### src/rtl/cache_line_ctrl.sv
// Miss sequencer and memory-port arbiter for a bank of cache_line instances.
// Picks the lowest-TTL victim on a global miss and sequences fills, flushes and flush-all.
module cache_line_ctrl #(
    parameter int ADDRBITS = 32,
    parameter int LSBBITS  = 7,
    parameter int TTLBITS  = 8,
    parameter int NLINES   = 4,
    parameter int IDXBITS  = 2
) (
    input  logic                        clk,
    input  logic                        reset,
    input  logic                        req_valid,
    input  logic [ADDRBITS-1:0]         req_addr,
    input  logic [NLINES-1:0]           line_miss,
    input  logic [NLINES-1:0]           line_ready,
    input  logic [NLINES-1:0]           line_dirty,
    input  logic [NLINES*TTLBITS-1:0]   line_ttl,
    output logic [NLINES-1:0]           line_fill,
    output logic [NLINES-1:0]           line_flush,
    output logic [ADDRBITS-1:0]         new_region,
    output logic [NLINES-1:0]           line_pause,
    output logic [IDXBITS-1:0]          mem_sel,
    input  logic                        mem_busy,
    input  logic                        flush_all_req,
    output logic                        flush_all_done,
    output logic                        ctrl_busy
);

    typedef enum logic [2:0] {
        IDLE, ISSUE, WAIT_DROP, WAIT_DONE, FA_SCAN, FA_ISSUE, FA_DROP, FA_WAIT
    } state_t;

    localparam logic [IDXBITS-1:0]  LAST_IDX    = IDXBITS'(NLINES - 1);
    localparam logic [ADDRBITS-1:0] REGION_MASK = {{(ADDRBITS-LSBBITS){1'b1}}, {LSBBITS{1'b0}}};

    state_t                 r_state;
    logic [IDXBITS-1:0]     r_mem_sel;
    logic [IDXBITS-1:0]     r_idx;
    logic [NLINES-1:0]      r_fill;
    logic [NLINES-1:0]      r_flush;
    logic [ADDRBITS-1:0]    r_new_region;
    logic                   r_done;
    logic                   r_busy;

    logic                   w_miss;
    logic [IDXBITS-1:0]     w_victim;
    logic [TTLBITS-1:0]     w_min_ttl;
    logic [NLINES-1:0]      w_victim_oh;
    logic [NLINES-1:0]      w_idx_oh;
    logic                   w_sel_ready;
    logic                   w_waiting;

    assign w_miss      = req_valid & (&line_miss) & (&line_ready);
    assign w_victim_oh = NLINES'(1) << w_victim;
    assign w_idx_oh    = NLINES'(1) << r_idx;
    assign w_sel_ready = line_ready[r_mem_sel];
    assign w_waiting   = r_state inside {WAIT_DROP, WAIT_DONE, FA_DROP, FA_WAIT};

    // Strict less-than keeps the lowest index on TTL ties.
    always_comb begin
        w_victim  = '0;
        w_min_ttl = line_ttl[0 +: TTLBITS];
        for (int unsigned i = 1; i < NLINES; i++) begin
            if (line_ttl[i*TTLBITS +: TTLBITS] < w_min_ttl) begin
                w_min_ttl = line_ttl[i*TTLBITS +: TTLBITS];
                w_victim  = IDXBITS'(i);
            end
        end
    end

    always_comb begin
        line_pause = '0;
        if (mem_busy && w_waiting) begin
            line_pause[r_mem_sel] = 1'b1;
        end
    end

    always_ff @(posedge clk) begin
        if (reset) begin
            r_state      <= IDLE;
            r_mem_sel    <= '0;
            r_idx        <= '0;
            r_fill       <= '0;
            r_flush      <= '0;
            r_new_region <= '0;
            r_done       <= 1'b0;
            r_busy       <= 1'b0;
        end else begin
            r_fill  <= '0;
            r_flush <= '0;
            r_done  <= 1'b0;
            case (r_state)
                // Command pulses are registered on entry so they are high exactly during ISSUE.
                IDLE: begin
                    if (w_miss) begin
                        r_state      <= ISSUE;
                        r_busy       <= 1'b1;
                        r_mem_sel    <= w_victim;
                        r_new_region <= req_addr & REGION_MASK;
                        r_fill       <= w_victim_oh;
                        if (line_dirty[w_victim]) begin
                            r_flush <= w_victim_oh;
                        end
                    end else if (flush_all_req) begin
                        r_state <= FA_SCAN;
                        r_busy  <= 1'b1;
                        r_idx   <= '0;
                    end
                end
                ISSUE: begin
                    r_state <= WAIT_DROP;
                end
                WAIT_DROP: begin
                    if (!w_sel_ready) begin
                        r_state <= WAIT_DONE;
                    end
                end
                WAIT_DONE: begin
                    if (w_sel_ready) begin
                        r_state <= IDLE;
                        r_busy  <= 1'b0;
                    end
                end
                FA_SCAN: begin
                    if (line_dirty[r_idx]) begin
                        r_state   <= FA_ISSUE;
                        r_mem_sel <= r_idx;
                        r_flush   <= w_idx_oh;
                    end else if (r_idx == LAST_IDX) begin
                        r_state <= IDLE;
                        r_busy  <= 1'b0;
                        r_done  <= 1'b1;
                    end else begin
                        r_idx <= r_idx + 1'b1;
                    end
                end
                FA_ISSUE: begin
                    r_state <= FA_DROP;
                end
                FA_DROP: begin
                    if (!w_sel_ready) begin
                        r_state <= FA_WAIT;
                    end
                end
                FA_WAIT: begin
                    if (w_sel_ready) begin
                        if (r_idx == LAST_IDX) begin
                            r_state <= IDLE;
                            r_busy  <= 1'b0;
                            r_done  <= 1'b1;
                        end else begin
                            r_state <= FA_SCAN;
                            r_idx   <= r_idx + 1'b1;
                        end
                    end
                end
                default: begin
                    r_state <= IDLE;
                    r_busy  <= 1'b0;
                end
            endcase
        end
    end

    assign line_fill      = r_fill;
    assign line_flush     = r_flush;
    assign new_region     = r_new_region;
    assign mem_sel        = r_mem_sel;
    assign flush_all_done = r_done;
    assign ctrl_busy      = r_busy;

endmodule
### config.mk
export PLATFORM = ihp-sg13g2
export DESIGN_NAME = cache_line_ctrl
export DESIGN_NICKNAME = d
export VERILOG_FILES = /design/src/rtl/cache_line_ctrl.sv
export SDC_FILE = /design/constraint.sdc
export NUM_CORES = 1
export LEC_CHECK = 0
export BUFFER_PORTS_ARGS = -buffer_cell sg13g2_buf_4
export CAP_MARGIN = 40
export CORE_UTILIZATION = 55
export CTS_BUF_LIST = sg13g2_buf_8
export CTS_CLUSTER_SIZE = 8
export DETAILED_ROUTE_END_ITERATION = 8
export GPL_TIMING_DRIVEN = 0
export PLACE_DENSITY = 0.88
export SLEW_MARGIN = 20
export SYNTH_ARGS = -nofsm -noshare
export SYNTH_HDL_FRONTEND = slang
export SYNTH_SLANG_ARGS = --single-unit
### constraint.sdc
create_clock -name clk -period 8.6 [get_ports clk]
set_input_delay 1.29 -clock clk [delete_from_list [all_inputs] [get_ports clk]]
set_output_delay 1.29 -clock clk [all_outputs]
set_load 0.02 [all_outputs]
Word level (Yosys, flattened, before mapping) --
Cells that the tools add are included.
Cells by class: muxes and demuxes 48, bitwise operators 4, magnitude comparators 7, shift-type cells 2, eq/ne operators 19, reductions and logical operators 15, add/subtract/negate cells 1
Operators with widths (count):
- two-way mux 3 bit | 9
- less-than comparator 8 bit | 3
- one-hot mux 3 bit (8 select lines) | 1
- two-way mux 2 bit | 9
- != test 2 bit, second input constant | 9
- two-way mux 4 bit | 4
- two-way mux 8 bit | 2
- two-way mux 1 bit | 14
- equality test 3 bit, second input constant | 4
- AND reduction 5 bit | 2
- less-than comparator 2 x 3 -> 1 bit, second input constant | 3
- one-hot mux 4 bit (2 select lines) | 1
- AND reduction 4 bit | 2
- nonzero test 4 bit | 2
- left shift 1 x 2 -> 4 bit, first input constant | 2
- binary-select mux 1 bit (select 2 bit) | 3
- equality test 3 x 2 -> 1 bit, second input constant | 2
- != test 3 bit, second input constant | 2
- one-hot mux 2 bit (3 select lines) | 1
- AND reduction 6 bit | 1
- one-hot mux 1 bit (4 select lines) | 1
- one-hot mux 2 bit (2 select lines) | 1
- equality test 3 x 1 -> 1 bit, second input constant | 1
- zero test 3 bit | 1
- 13 further kinds | 16
Word-level totals: logic and storage cells 104, register bits 42

Longest topological paths before layout --
Gate-level depths: netlist (run 1).
depth after elaboration 11, mapped depth 18

Worst setup path before layout (run 1) --
OpenSTA, ideal clock, no wires.
kind input port to flip-flop, start input line_ttl[8], end register r_flush[3] (netlist: line_flush[3]), data arrival time 3.699 ns, setup time 0.124 ns, stages 17, buffers on the path 3, setup slack 4.777 ns, cell sequence nand2b_1 a221oi_1 a221oi_1 a221oi_1 buf_8 mux2_2 a221oi_1 nand4_1 a22oi_1 buf_8 mux2_2 a21o_1 a221oi_1 o21ai_1 buf_4 o21ai_1 nor2b_1
On the way: longest elaborated chain between the ends 11
Ends and longest elaborated chain:
- start: declaration | line 17 | input logic [NLINES*TTLBITS-1:0] line_ttl,
- less-than comparator 8 bit | line 64 | if (line_ttl[i*TTLBITS +: TTLBITS] < w_min_ttl) begin
- two-way mux 8 bit | line 64
- less-than comparator 8 bit | line 64
- two-way mux 8 bit | line 64
- less-than comparator 8 bit | line 64
- two-way mux 2 bit * | line 64
- binary-select mux 1 bit (select 2 bit) | line 101 | if (line_dirty[w_victim]) begin
- two-way mux 1 bit (implied by the code) | line 101
- two-way mux 4 bit * | line 101
- two-way mux 4 bit * | line 95 | if (w_miss) begin
- one-hot mux 4 bit (2 select lines) * | line 92 | case (r_state)
- end signal: assignment | line 102 | r_flush <= w_victim_oh;
- end signal: assignment | line 128 | r_flush <= w_idx_oh;
- end: declaration | line 40 | logic [NLINES-1:0] r_flush;
Mark *: on every way between the ends. The rest lies on a longest branch, timed or not. The select of a mux whose other input is x is not followed. A chain may end at the register's enable or synchronous reset.

Worst setup path in the final report (run 1) --
Same ends and word-level chain as after synthesis.

==> impl_metrics.ini, run 1 <==
[place]
place.port_buffers = 113
gpl.final_weighted_congestion = 0.549
placed_area_um2 = 7380
hpwl_mm = 11.3

[timing]
slew_viol_final = 0
drv_fanout = 0
period_share_pct = 53.1
max_freq_mhz = 219
setup_viol = 0
hold_violations = 0
skew_ns = 0.00210
relSlewSlack_pct = 82.4
worstMarginPinSlew_ns = 0.442
tns_ns = 0
rsz0062_at_grt = false
fin_crit_ns = 4.57

[critical_path]
r2r_cells = 12
worstSetupPathType = in -> reg
startpoint_type = primary input
reg2reg_slack_ns = 6.76
end_kind = register
crit_path_end = line_flush[3]
arrival_ns = 4.61
required_ns = 8.65
critPathMaxFanout = 8
timing.rr.end = new_region[28]
r2r-start = r_state[1]
critPathLaunch = line_ttl[8]

[global_route]
grt-ovfl-total = 0
grt.total_usage_pct = 10.6
grt_pass1_vias = 3302
grt_pass1_wl_mm = 21.3
antenna_found_initial = 0
grt_max_degree = 9

[clocking]
cts_resized = 0
cts_buffer_depth = 2
clock-sinks = 42
h-tree-depth = 3
path_clk_slew_ns = 0.03
clock_latency_ns = 0.17
root_buffer = buf_8
cts-hold-fix-buffers = 0
tritoncts = built
cts_made_buffers = 9
cts_setup_buffers = 0

[route]
vias_per_cell = 5.67
wl_per_cell_um = 23.4
vias = 3305
wirelength_mm = 13.6
drtPass1Iterations = 4
antenna_left = 0
drt_iter0_drc = 218
drcViolationCount = 0

[status]
outcome = complete, no violations

[run]
maxCapViolations = 0

[die]
pin_count = 129
die_area_um2 = 17700
core_area_um2 = 9210
tap-cell-count = 0
die_width_um = 133
num_rows = 25
start_util_pct = 57.5
die_h_um = 133

[cells_and_area]
seq_area_um2 = 2060
area_growth_pct = 44.1
nNetsFinal = 660
num-fill-cells = 383
insertedDiodeCount = 0
layout-drive-gt1-share_pct = 24.7
multi_input_area_um2 = 2850
fin_area_um2 = 7630

[yosys]
synth_seq_cells = 42
synth_area_per_cell_um2 = 13.5
synth_warnings = 1
ys_types = 34
yosysSeqAreaShare_pct = 38.9
synth_area_um2 = 5290
synth_ff_type = dfrbpq_1
syn_inst = 393

[min_path]
hold_path.class = reg -> reg

[pwr]
power_density_nw_per_um2 = 73.4
finalPower_uw = 560
leakage_nw = 159
peakVddDrop_uv = 1710
-- sequential cells by signal (all words and copies together) (netlist names) --
signal          flops
new_region         25
line_fill           4
line_flush          4
r_state             3
mem_sel             2
r_idx               2
ctrl_busy           1
flush_all_done      1
-- final cells by class --
type	count	area share [%]
Buffer	24	2.85
Clock buffer	9	2.78
Clock inverter	6	0.428
Inverter	29	2.07
Multi-Input combinational cell	296	37.3
Sequential cell	42	27.0
Tie cell	49	4.66
Timing Repair Buffer	128	22.9
-- cell usage in the layout (no fill, tap or decap), types with 3 or more instances in the layout --
| master | instances |
|---|---|
| buf_4 | 114 |
| nand2_1 | 80 |
| a21oi_1 | 46 |
| dfrbpq_1 | 42 |
| tiehi | 42 |
| inv_1 | 35 |
| buf_1 | 34 |
| o21ai_1 | 26 |
| nor2_1 | 21 |
| nor3_1 | 19 |
| nand2b_1 | 15 |
| a221oi_1 | 12 |
| buf_8 | 11 |
| mux2_2 | 11 |
| nor2b_1 | 10 |
| nand3_1 | 9 |
| and2_1 | 9 |
| a22oi_1 | 9 |
| nand4_1 | 8 |
| tielo | 7 |
| nor4_1 | 4 |
| a21o_1 | 3 |
-- worst max-delay path, cell delays in order --
cell and delay, ns:
buf_4 0.06, nand2b_1 0.10, a221oi_1 0.14, a221oi_1 0.20, a221oi_1 0.43, buf_8 0.18
buf_1 0.18, mux2_2 0.24, a221oi_1 0.23, nand4_1 0.20, a22oi_1 0.16, buf_8 0.11
buf_1 0.20, mux2_2 0.23, a21o_1 0.11, a221oi_1 0.16, o21ai_1 0.10, buf_4 0.11
o21ai_1 0.09, nor2b_1 0.10
-- logic make-up after synthesis --
kind of cell	Yosys count	synth area share [%]
flops	42	38.9
other cells	2	0.274
buf+inv	53	7.09
mux	14	5.93
simple gates	186	29.6
compound gates	96	18.2
-- metal layers --
layer	wire (um)	global-route usage [%]	up-vias
Metal1	-	-	1711
Metal2	7490	28.1	1487
Metal3	5700	15.8	107
Metal4	458	0	0
Metal5	0	0	-
-- power breakdown --
group | total [mW] | internal [mW] | switching, mW
logic | 0.141 | 0.0686 | 0.0721
registers | 0.288 | 0.279 | 0.00914
clock network | 0.131 | 0.0789 | 0.0519
total | 0.560 | 0.426 | 0.133
-- synthesized netlist by cell type (all sizes together), types with 8 or more instances --
library cell,number,area [um^2]
a21oi,46,417
a221oi,12,174
a22oi,9,97.6
and2,9,81.6
buf,24,218
dfrbpq,42,2060
inv,29,158
mux2,12,238
nand2,81,591
nand2b,16,151
nand3,9,81.6
nand4,8,87.1
nor2,21,152
nor2b,12,116
nor3,20,189
o21ai,26,236
-- per-stage QoR --
| stage | hold WS [ns] | utilization [%] | setup WS [ns] | instances |
|---|---|---|---|---|
| 2_1_floorplan | 0.304 | - | 4.78 | 440 |
| 3_3_place_gp | 0.288 | 79.0 | 4.40 | 553 |
| 3_5_place_dp | 0.291 | 80.2 | 3.89 | 568 |
| 4_1_cts | 0.299 | 82.9 | 4.06 | 583 |
| 5_1_grt | 0.314 | 82.9 | 3.78 | 583 |
| 6_report | 0.299 | 82.9 | 4.03 | 583 |
-- worst min path at each step --
stage	cells after the start	endpoint	from	slack, ns
CTS	2	new_region[16]	new_region[16]	0.30
finish	2	new_region[16]	new_region[16]	0.30
detailed placement	2	new_region[16]	new_region[16]	0.29
global placement	2	new_region[7]	new_region[7]	0.29
floorplan	2	line_flush[2]	r_idx[1]	0.30
global route	2	new_region[25]	new_region[25]	0.31
Note: power is estimated with default switching activity, not from simulation.
==> inputs of run 2 (changes only) <==
CORE_UTILIZATION = 47   (was 55)
PLACE_DENSITY = 0.8   (was 0.88)
clock period = 3.7 ns   (was 8.6 ns; I/O delays follow)
==> impl_metrics.ini, run 2 (synthesis gave the netlist of run 1 again) <==
[global_route]
grt_pass1_wl_mm = 21.9
grt.total_usage_pct = 9.66
grt_max_degree = 9
antenna_found_initial = 0
grt-ovfl-total = 0
grt_pass1_vias = 3353

[cells_and_area]
nNetsFinal = 668
fin_area_um2 = 7690
area_growth_pct = 45.3
insertedDiodeCount = 0
layout-drive-gt1-share_pct = 24.9
largest_register_ffs = 25
mostFrequentLayoutCells = 114 x buf_4, 80 x nand2_1, 46 x a21oi_1
fin_cells = 591
num-fill-cells = 555
layout_commonest_cell = buf_4
fin_util_pct = 71.4

[timing]
relSlewSlack_pct = 84.8
setup_viol = 0
drv_fanout = 0
hold_violations = 0
period_share_pct = 94.0
holdWs_ns = 0.299
skew_ns = 0.00336
worst_slack_ns = 0.220
max_freq_mhz = 287
slew_viol_final = 0
rsz0062_at_grt = false
fin_crit_ns = 3.48
tns_ns = 0
worstMarginPinSlew_ns = 0.381

[clocking]
path_clk_slew_ns = 0.03
clock_latency_ns = 0.17
tritoncts = built
cts_made_buffers = 9
cts_buffer_depth = 2
h-tree-depth = 3
cts-hold-fix-buffers = 0
root_buffer = buf_8
clock-sinks = 42

[critical_path]
r2r-start = r_state[1]
required_ns = 3.75
end_kind = register
timing.rr.end = new_region[21]
startpoint_type = primary input
critPathMaxFanout = 8
arrival_ns = 3.53
worstSetupPathType = in -> reg
r2r_cells = 12
critPathLaunch = line_ttl[8]
reg2reg_slack_ns = 1.90

[die]
die_h_um = 141
die_width_um = 141
num_rows = 27
tap-cell-count = 0
die_area_um2 = 19900
core_area_um2 = 10800
start_util_pct = 49.1
pin_count = 129

[place]
place.port_buffers = 113
place_ws_ns = -0.283
hpwl_mm = 11.8
placed_area_um2 = 7380
dpl.cell_count = 568
gpl.final_weighted_congestion = 0.556

[route]
vias = 3313
antenna_left = 0
drtPass1Iterations = 4
drcViolationCount = 0
vias_per_cell = 5.61
wirelength_mm = 14.0
wl_per_cell_um = 23.8
drt_iter0_drc = 295

[pwr]
finalPower_mw = 1.31
leakage_nw = 242
peakVddDrop_uv = 2570
power_density_nw_per_um2 = 171

[min_path]
worstHoldPathCells = 2
worstHoldStart = new_region[7]
hold_path.class = reg -> reg
min_to = new_region[7]

[status]
outcome = complete, no violations

[run]
maxCapViolations = 0
## run 2: changes by cell type in the layout (fill, tap and decap cells not counted), sizes merged
cell  before  now
buf      161  169
## run 2: report_power, final
| group | switching (mW) | internal [mW] |
|---|---|---|
| clock | 0.129 | 0.184 |
| sequential | 0.0202 | 0.648 |
| combinational | 0.170 | 0.163 |
| total | 0.320 | 0.995 |
## run 2: per-layer routing
| layer | wire, um | global-route usage [%] |
|---|---|---|
| Metal3 | 5900 | 14.3 |
| Metal2 | 7580 | 25.6 |
| Metal5 | 0 | 0 |
| Metal4 | 561 | 0.140 |
## run 2: layout make-up
type	count	area [um^2]	share of cell area (%)
Inverter	29	158	2.05
Clock inverter	6	32.7	0.425
Timing Repair Buffer	136	1810	23.6
Clock buffer	9	212	2.76
Buffer	24	218	2.83
Sequential cell	42	2060	26.7
Multi-Input combinational cell	296	2850	37.0
Tie cell	49	356	4.62
## run 2: worst max path at each step
| stage | to | slack, ns |
|---|---|---|
| 2_1_floorplan | line_flush[3] | 0.61 |
| 3_3_place_gp | line_flush[3] | 0.21 |
| 3_5_place_dp | line_flush[3] | -0.28 |
| 4_1_cts | line_flush[3] | 0.11 |
| 5_1_grt | line_flush[3] | 0.008 |
| 6_report | line_flush[3] | 0.22 |
## run 2: critical path: stages
cell	delay, ns
buf_4	0.06
nand2b_1	0.09
a221oi_1	0.13
a221oi_1	0.16
a221oi_1	0.20
buf_2	0.13
buf_8	0.08
buf_2	0.12
mux2_2	0.22
a221oi_1	0.26
buf_1	0.14
nand3_1	0.10
a22oi_1	0.14
buf_8	0.11
buf_2	0.14
mux2_2	0.21
a21o_1	0.11
a221oi_1	0.17
o21ai_1	0.10
buf_4	0.11
o21ai_1	0.09
nor2b_1	0.10
## run 2: repair_timing
item | 4_1_cts | 5_1_grt
gates resized for setup | 0 | 2
pin swaps | 1 | 3
setup buffers | 2 | 6
endpoints found under the setup margin | 8 | 10
==> inputs of run 3 (changes only) <==
RECOVER_POWER = 25   (was unset)
==> impl_metrics.ini, run 3 (synthesis gave the netlist of run 1 again) <==
[status]
outcome = complete, no violations

[clocking]
root_buffer = buf_8
h-tree-depth = 3
cts-hold-fix-buffers = 0
path_clk_slew_ns = 0.03
tritoncts = built
clock-sinks = 42
clock_latency_ns = 0.17
cts_made_buffers = 9
cts_buffer_depth = 2

[cells_and_area]
insertedDiodeCount = 0
num-fill-cells = 568
largest_register_ffs = 25
nNetsFinal = 668
layout-drive-gt1-share_pct = 21.5
mostFrequentLayoutCells = 94 x buf_4, 80 x nand2_1, 59 x buf_1
fin_util_pct = 70.0
layout_commonest_cell = buf_4
area_growth_pct = 42.6

[timing]
fin_crit_ns = 3.49
worst_slack_ns = 0.214
holdWs_ns = 0.298
drv_fanout = 0
rsz0062_at_grt = false
tns_ns = 0
setup_viol = 0
hold_violations = 0
relSlewSlack_pct = 84.7
worstMarginPinSlew_ns = 0.383
period_share_pct = 94.2
skew_ns = 0.00310
slew_viol_final = 0
max_freq_mhz = 287

[die]
core_area_um2 = 10800
tap-cell-count = 0
start_util_pct = 49.1
die_h_um = 141
die_area_um2 = 19900
num_rows = 27
die_width_um = 141
pin_count = 129

[place]
place_ws_ns = -0.283
gpl.final_weighted_congestion = 0.556
place.port_buffers = 113
hpwl_mm = 11.8

[route]
vias_per_cell = 5.60
drcViolationCount = 0
drt_iter0_drc = 284
drtPass1Iterations = 4
vias = 3309
wirelength_mm = 14.1
wl_per_cell_um = 23.8
antenna_left = 0

[critical_path]
critPathMaxFanout = 8
end_kind = register
required_ns = 3.75
worstSetupPathType = in -> reg
arrival_ns = 3.53
startpoint_type = primary input

[min_path]
hold_path.class = reg -> reg

[global_route]
grt_pass1_vias = 3353
antenna_found_initial = 0
grt_max_degree = 9
grt.total_usage_pct = 9.66
grt-ovfl-total = 0
grt_pass1_wl_mm = 21.9

[run]
maxCapViolations = 0

[pwr]
pwr-share-comb_pct = 25.3
seqPwrFrac_pct = 50.9
p_int_uw = 994
p_sw_share_pct = 24.3
p_sw_uw = 319
leakage_nw = 245
peakVddDrop_uv = 2570
power_density_nw_per_um2 = 174
pwr-share-clk_pct = 23.8
-- run 3: cell types whose count changed in the layout (fill, tap and decap cells not counted) --
| cell | before | now |
|---|---|---|
| buf_1 | 39 | 59 |
| buf_4 | 114 | 94 |
-- run 3: path summary, 6_finish.rpt --
check / from / end / slack [ns] / cells after the start
max: line_ttl[7] / line_flush[3] / 0.21 / 22
min: new_region[25] / new_region[25] / 0.30 / 2
max reg2reg: r_state[1] / new_region[21] / 1.89 / 12
min reg2reg: new_region[25] / new_region[25] / 0.30 / 2
-- run 3: stage by stage --
stage	std cells	power (mW)	area [um^2]
2_1_floorplan	440	0.879	5640
4_1_cts	585	1.31	7650
6_report	591	1.31	7550
3_3_place_gp	553	0.978	7280
3_5_place_dp	568	0.994	7380
5_1_grt	591	1.37	7550
-- run 3: power by group through the flow --
stage,clock (mW),combinational (mW),sequential (mW)
after floorplan,0,0.204,0.675
after global placement,0,0.305,0.673
after detailed placement,0,0.321,0.673
after CTS,0.316,0.323,0.668
after global routing,0.335,0.365,0.670
final,0.312,0.332,0.668
-- run 3: layer usage --
metal	vias to the layer above	track usage, %	wire, um
Metal4	0	0.140	531
Metal3	114	14.3	5910
Metal5	-	0	0
Metal1	1728	-	-
Metal2	1467	25.6	7630
-- run 3: what timing repair did --
action / CTS / global route
gates resized for setup: 0 / 2
endpoints found under the setup margin: 8 / 10
setup buffers: 2 / 6
pin swaps: 1 / 3
endpoints found under the hold margin: 0 / 0
-- run 3: layout make-up --
type | count | area [um^2] | area share (%)
Multi-Input combinational cell | 296 | 2850 | 37.7
Buffer | 24 | 218 | 2.88
Sequential cell | 42 | 2060 | 27.3
Tie cell | 49 | 356 | 4.71
Inverter | 29 | 158 | 2.09
Timing Repair Buffer | 136 | 1670 | 22.1
Clock buffer | 9 | 212 | 2.81
Clock inverter | 6 | 32.7 | 0.433
-- run 3: worst max-delay path, cell delays in order --
cell,delay (ns)
buf_2,0.07
buf_1,0.14
nor2b_1,0.13
nand3_1,0.14
a221oi_1,0.17
buf_2,0.13
buf_8,0.08
buf_2,0.13
mux2_2,0.22
a221oi_1,0.26
buf_1,0.14
nand3_1,0.10
a22oi_1,0.14
buf_8,0.11
buf_2,0.14
mux2_2,0.21
a21o_1,0.11
a221oi_1,0.17
o21ai_1,0.10
buf_4,0.11
o21ai_1,0.09
nor2b_1,0.10
